File: src/rtl/ps2_pkg.sv
// Shared PS/2 constants, frame state encoding and game key codes.
// Latency: n/a (declarations only).
// Backpressure: n/a.
package ps2_pkg;

    // Prefix bytes sent ahead of break and extended scan codes.
    localparam logic [7:0] PS2_BREAK = 8'hF0;
    localparam logic [7:0] PS2_EXT   = 8'hE0;

    // Frame state encoding.
    localparam logic [1:0] ST_IDLE   = 2'd0;
    localparam logic [1:0] ST_DATA   = 2'd1;
    localparam logic [1:0] ST_PARITY = 2'd2;
    localparam logic [1:0] ST_STOP   = 2'd3;

    // Snake game steering keys (set 2 make codes).
    localparam logic [7:0] KEY_I = 8'h43;
    localparam logic [7:0] KEY_K = 8'h42;
    localparam logic [7:0] KEY_J = 8'h3B;
    localparam logic [7:0] KEY_L = 8'h4B;

    // Odd parity: data plus parity bit must contain an odd number of ones.
    function automatic logic odd_parity_ok(input logic [7:0] data, input logic par);
        return ^{data, par};
    endfunction

endpackage

File: src/rtl/ps2_line_filter.sv
// Synchronizes one raw PS/2 pin and only lets the level change after FILTER_LEN stable samples.
// Latency: 2 sync cycles + FILTER_LEN cycles from pin edge to o_level/o_fall change.
// Backpressure: none; o_fall is a free-running one-cycle pulse.
module ps2_line_filter #(
    parameter int FILTER_LEN = 8
) (
    input  logic i_clk,
    input  logic i_reset,
    input  logic i_pin,
    output logic o_level,
    output logic o_fall
);

    localparam int CW = $clog2(FILTER_LEN + 1);
    localparam logic [CW-1:0] CNT_LAST = CW'(FILTER_LEN - 1);

    logic          r_sync0;
    logic          r_sync1;
    logic          r_level;
    logic          r_fall;
    logic [CW-1:0] r_cnt;

    // Two-flop synchronizer; idle PS/2 lines are pulled high.
    always_ff @(posedge i_clk) begin
        if (i_reset) begin
            r_sync0 <= 1'b1;
            r_sync1 <= 1'b1;
        end else begin
            r_sync0 <= i_pin;
            r_sync1 <= r_sync0;
        end
    end

    // Stability filter: a differing sample must persist FILTER_LEN cycles to be taken.
    always_ff @(posedge i_clk) begin
        if (i_reset) begin
            r_level <= 1'b1;
            r_fall  <= 1'b0;
            r_cnt   <= '0;
        end else begin
            r_fall <= 1'b0;
            if (r_sync1 != r_level) begin
                if (r_cnt == CNT_LAST) begin
                    r_level <= r_sync1;
                    r_fall  <= r_level & ~r_sync1;
                    r_cnt   <= '0;
                end else begin
                    r_cnt <= r_cnt + 1'b1;
                end
            end else begin
                r_cnt <= '0;
            end
        end
    end

    assign o_level = r_level;
    assign o_fall  = r_fall;

endmodule

File: src/rtl/ps2_scan_code_receiver.sv
// Deserializes PS/2 device frames and decodes E0/F0 prefixes into held make/break codes.
// Latency: outputs registered, updating the cycle after the stop-bit falling edge.
// Backpressure: none; consumer samples ps2_data_out as a level, pulses are single-cycle.
module ps2_scan_code_receiver
    import ps2_pkg::*;
#(
    parameter int FILTER_LEN     = 8,
    parameter int TIMEOUT_CYCLES = 100000
) (
    input  logic       clk,
    input  logic       reset,
    input  logic       ps2_clk,
    input  logic       ps2_data,
    output logic [7:0] ps2_data_out,
    output logic       extended,
    output logic       make_valid,
    output logic       break_valid,
    output logic [7:0] break_code,
    output logic       frame_error
);

    localparam int TW = $clog2(TIMEOUT_CYCLES + 1);
    localparam logic [TW-1:0] TO_MAX = TW'(TIMEOUT_CYCLES);

    logic w_fall;
    logic w_clk_level_unused;
    logic w_data;
    logic w_data_fall_unused;

    ps2_line_filter #(.FILTER_LEN(FILTER_LEN)) u_clk_filt (
        .i_clk   (clk),
        .i_reset (reset),
        .i_pin   (ps2_clk),
        .o_level (w_clk_level_unused),
        .o_fall  (w_fall)
    );

    ps2_line_filter #(.FILTER_LEN(FILTER_LEN)) u_data_filt (
        .i_clk   (clk),
        .i_reset (reset),
        .i_pin   (ps2_data),
        .o_level (w_data),
        .o_fall  (w_data_fall_unused)
    );

    logic [1:0]    r_state;
    logic [2:0]    r_bit_cnt;
    logic [7:0]    r_shift;
    logic          r_par_ok;
    logic [TW-1:0] r_to_cnt;
    logic          r_ext_pend;
    logic          r_brk_pend;
    logic [7:0]    r_data_out;
    logic          r_extended;
    logic          r_make_vld;
    logic          r_break_vld;
    logic [7:0]    r_break_code;
    logic          r_frame_err;

    logic w_timeout;
    logic w_stop_done;
    logic w_byte_ok;
    logic w_err;

    // A falling edge always wins over a timeout in the same cycle, since it restarts the counter.
    assign w_timeout   = !w_fall && (r_state != ST_IDLE) && (r_to_cnt == TO_MAX);
    assign w_stop_done = w_fall && (r_state == ST_STOP);
    assign w_byte_ok   = w_stop_done && w_data && r_par_ok;
    assign w_err       = (w_stop_done && !(w_data && r_par_ok)) || w_timeout;

    // Frame state machine and saturating inactivity counter.
    always_ff @(posedge clk) begin
        if (reset) begin
            r_state   <= ST_IDLE;
            r_bit_cnt <= '0;
            r_shift   <= '0;
            r_par_ok  <= 1'b0;
            r_to_cnt  <= '0;
        end else begin
            if (w_fall) begin
                r_to_cnt <= '0;
            end else if (r_to_cnt != TO_MAX) begin
                r_to_cnt <= r_to_cnt + 1'b1;
            end

            if (w_fall) begin
                case (r_state)
                    ST_IDLE: begin
                        if (!w_data) begin
                            r_state   <= ST_DATA;
                            r_bit_cnt <= '0;
                        end
                    end
                    ST_DATA: begin
                        r_shift   <= {w_data, r_shift[7:1]};
                        r_bit_cnt <= r_bit_cnt + 1'b1;
                        if (r_bit_cnt == 3'd7) begin
                            r_state <= ST_PARITY;
                        end
                    end
                    ST_PARITY: begin
                        r_par_ok <= odd_parity_ok(r_shift, w_data);
                        r_state  <= ST_STOP;
                    end
                    default: begin
                        r_state <= ST_IDLE;
                    end
                endcase
            end else if (w_timeout) begin
                r_state <= ST_IDLE;
            end
        end
    end

    // Prefix decoder: only make codes update the held output byte.
    always_ff @(posedge clk) begin
        if (reset) begin
            r_ext_pend   <= 1'b0;
            r_brk_pend   <= 1'b0;
            r_data_out   <= 8'h00;
            r_extended   <= 1'b0;
            r_make_vld   <= 1'b0;
            r_break_vld  <= 1'b0;
            r_break_code <= 8'h00;
            r_frame_err  <= 1'b0;
        end else begin
            r_make_vld  <= 1'b0;
            r_break_vld <= 1'b0;
            r_frame_err <= 1'b0;
            if (w_err) begin
                r_frame_err <= 1'b1;
                r_ext_pend  <= 1'b0;
                r_brk_pend  <= 1'b0;
            end else if (w_byte_ok) begin
                if (r_shift == PS2_EXT) begin
                    r_ext_pend <= 1'b1;
                end else if (r_shift == PS2_BREAK) begin
                    r_brk_pend <= 1'b1;
                end else if (r_brk_pend) begin
                    r_break_code <= r_shift;
                    r_break_vld  <= 1'b1;
                    r_ext_pend   <= 1'b0;
                    r_brk_pend   <= 1'b0;
                end else begin
                    r_data_out <= r_shift;
                    r_extended <= r_ext_pend;
                    r_make_vld <= 1'b1;
                    r_ext_pend <= 1'b0;
                    r_brk_pend <= 1'b0;
                end
            end
        end
    end

    assign ps2_data_out = r_data_out;
    assign extended     = r_extended;
    assign make_valid   = r_make_vld;
    assign break_valid  = r_break_vld;
    assign break_code   = r_break_code;
    assign frame_error  = r_frame_err;

endmodule

File: config.mk
export PLATFORM = ihp-sg13g2
export DESIGN_NAME = ps2_scan_code_receiver
export DESIGN_NICKNAME = d
export VERILOG_FILES = /design/src/rtl/ps2_pkg.sv /design/src/rtl/ps2_line_filter.sv /design/src/rtl/ps2_scan_code_receiver.sv
export SDC_FILE = /design/constraint.sdc
export NUM_CORES = 1
export LEC_CHECK = 0
export CORE_ASPECT_RATIO = 0.75
export CORE_MARGIN = 25
export CORE_UTILIZATION = 65
export CTS_CLUSTER_SIZE = 6
export DETAILED_ROUTE_END_ITERATION = 8
export DONT_BUFFER_PORTS = 1
export GPL_TIMING_DRIVEN = 0
export PLACE_DENSITY_LB_ADDON = 0.15
export RECOVER_POWER = 100
export SYNTH_ARGS = -nofsm -noshare
export SYNTH_HDL_FRONTEND = slang
export SYNTH_SLANG_ARGS = --single-unit
File: constraint.sdc
create_clock -name clk -period 2.06 [get_ports clk]
set_clock_uncertainty 0.05 [all_clocks]
set_input_delay 0 -clock clk [delete_from_list [all_inputs] [get_ports clk]]
set_output_delay 0 -clock clk [all_outputs]
set_load 0.01 [all_outputs]
==> run summary <==
Top cell type by total area after synthesis: dfrbpq_1
Vias in the first global route: 2377
Largest family of logic cells by synthesized area: simple AND/OR/NAND/NOR gates
Aggregate global routing overflow: 0
Final Hold Violating Endpoints: 0
Num CTS Buffers: 17
Largest net degree at the start of global routing: 17
Max-fanout violation count: 1
Post-route setup slack: 0.345 ns
Post-synthesis compound-gate area fraction: 5.84%
Critical path launch point: u_clk_filt.o_fall
Post-Layout Cell Count: 428
Worst hold slack: 0.0827 ns
Fin crit share: 83.2%
Sequential cell area fraction in the yosys report: 58.6%
Area occupied by multi-input gates: 2220 um^2
Critical path capture point: break_code[7]
Global-route wire length before repair: 14700 um
Initial DRC Count: 119
Yosys top cell area share: 58.6%
Buffers on Ports: 0
Longest Clk Path Bufs: 2
CP Data Arrival Time: 1.86 ns
Routed WL: 9060 um
Slew @ Worst Pin: 0.282 ns
Mapped Cells: 315
Max_slew headroom: 88.8%
DIE WIDTH: 158 um
CTS tree: done
Initial antenna violation count: 0
Synthesized flop and latch total: 68
Proportion of layout cells with a drive suffix above 1: 4.67%
TritonRoute pass-1 iters: 4
Via-to-Cell Ratio: 5.32
Crit path capture type: flop
Setup bufs post-CTS: 0
Io pins: 24
Max rail drop VDD: 4.65 mV
Crit path max fanout: 8
Htree depth: 4
LEAKAGE: 146 nW
Setup TNS: 0 ns
Row cnt: 21
Routability Congestion: 0.463
RSZ-0062 raised after global routing: no
Routed length per placed instance: 21.2 um
CP Class: flop to flop
Final setup vio count: 0
PwrDens: 414 nW/um^2
Violated checks: max-fanout violations
Worst r2r path cells: 9
Layout overhead on the synthesized area: 19.0%
Cell area after synthesis: 5690 um^2
Ys flop type: dfrbpq_1
Total Routing Usage GR: 6.34%
Cells after DPL: 396
Starting density of the core: 66.6%
Antenna-violating nets left: 0
Max-slew violations: 0
Die height: 131 um
Synth Area per Inst: 18.1 um^2
Core area: 8530 um^2
Antenna Diode Count: 0
Worst r2r dst: break_code[7]
Max Fclk: 583 MHz
Die area: 20700 um^2
Crit Reg-Reg Startpoint: u_clk_filt.o_fall
Simple-Gate Fraction of Synth Area: 24.2%
Synth cell count leaders: dfrbpq_1 (68), nand2_1 (43), nor2_1 (35)
Clock root cell: buf_4
# Max-Cap Violations: 0
Worst slack, placed: 0.399 ns
Fin nets: 422
Period minus WS final: 1.71 ns
Area contributors post-synth: dfrbpq_1 (59%), nand2_1 (5.5%), a21oi_1 (4.6%)
DP HPWL: 6630 um
Status: finished with violations
Netlist cell types: 27
Worst Path Required: 2.20 ns
Clk sinks: 68
Nature of the critical path startpoint: flop
XOR/XNOR share of the synthesized area: 6.89%
Reg area: 3330 um^2
Post-synthesis mux area share: 2.23%
DRC viols: 0
Clk slew on worst S/H paths: 0.03 ns
Post-CTS Resized: 0
YS warnings: 1
Vias: 2278
Count leader, synth: dfrbpq_1
Fillers: 350
Reg-to-reg slack, setup: 0.35 ns
Worst hold path class: primary input to flop
Worst skew pair latency: 0.33 ns
Post-layout util: 79.3%
# Taps: 0
==> logic make-up (layout without fill, tap and decap cells) <==
kind of cell / after synthesis / count (layout)
buffers and inverters: 18 / 64
XOR/XNOR: 27 / 27
multiplexers: 7 / 7
flip-flops: 68 / 68
other: 1 / 68
AND/OR/NAND/NOR: 158 / 158
AO/OA/AOI/OAI: 36 / 36
==> metal layers <==
layer | share of wire (%) | wire (um) | global-route usage, % | vias up
Metal5 | 0 | 0 | 0 | -
Metal4 | 2.7 | 241 | 0 | 0
Metal3 | 43 | 3920 | 10.0 | 42
Metal2 | 54 | 4890 | 15.9 | 986
Metal1 | - | - | - | 1250
==> critical path: stages, from the launching register on <==
cell	delay (ns)
dfrbpq_1	0.17
buf_1	0.08
buf_1	0.17
nand3_1	0.19
nor2_2	0.21
nand3b_1	0.15
buf_1	0.11
buf_1	0.16
mux2_1	0.16
nor2b_1	0.12
==> sequential cells by signal, summed over array words and instances, names as in the netlist, 2 cells and up <==
register	count
r_state	2
r_bit_cnt	3
ps2_data_out	8
r_shift	8
r_to_cnt	17
break_code	8
u_clk_filt.r_cnt	4
u_data_filt.r_cnt	4
==> per-stage QoR <==
stage,cell area [um^2],power (mW)
3_5_place_dp,6270,1.84
3_3_place_gp,6170,1.84
6_report,6770,2.80
2_1_floorplan,6170,1.83
4_1_cts,6780,2.82
5_1_grt,6770,2.89
==> repair_timing <==
action                     in CTS  in global routing
hold buffers                    3                  0
setup endpoints to repair       0                  0
hold endpoints to repair       14                  0
==> worst min path at each step <==
| stage | slack (ns) | endpoint | cells past startpoint | from |
|---|---|---|---|---|
| 5_1_grt | 0.06 | u_clk_filt.r_sync0 | 2 | ps2_clk |
| 6_report | 0.08 | u_clk_filt.r_sync0 | 2 | ps2_clk |
| 3_5_place_dp | 0.06 | u_data_filt.r_sync0 | 1 | ps2_data |
| 4_1_cts | 0.07 | u_data_filt.r_sync0 | 2 | ps2_data |
| 3_3_place_gp | 0.06 | u_clk_filt.r_sync0 | 1 | ps2_clk |
| 2_1_floorplan | 0.06 | u_clk_filt.r_sync0 | 1 | ps2_clk |
==> cells in the final DEF (no fill, tap or decap), drive strengths merged, types with 14 or more instances in the layout <==
master,n
nand2b,18
nor2,36
dfrbpq,68
buf,43
nand3,15
xor2,14
nand2,43
a21oi,29
tiehi,68
inv,18
==> cell type report <==
type / count / area share, %
clock buffers: 17 / 5.79
repair buffers: 17 / 2.23
plain buffers: 12 / 1.29
flip-flops and latches: 68 / 49.2
inverters: 6 / 0.483
clock inverters: 12 / 0.965
multi-input cells: 228 / 32.7
tie cells: 68 / 7.29
==> report_power, final <==
part | internal, mW | switching (mW)
sequential | 1.78 | 0.00551
clock | 0.602 | 0.370
combinational | 0.0130 | 0.0316
No activity file was read; power rests on OpenSTA's default activity.
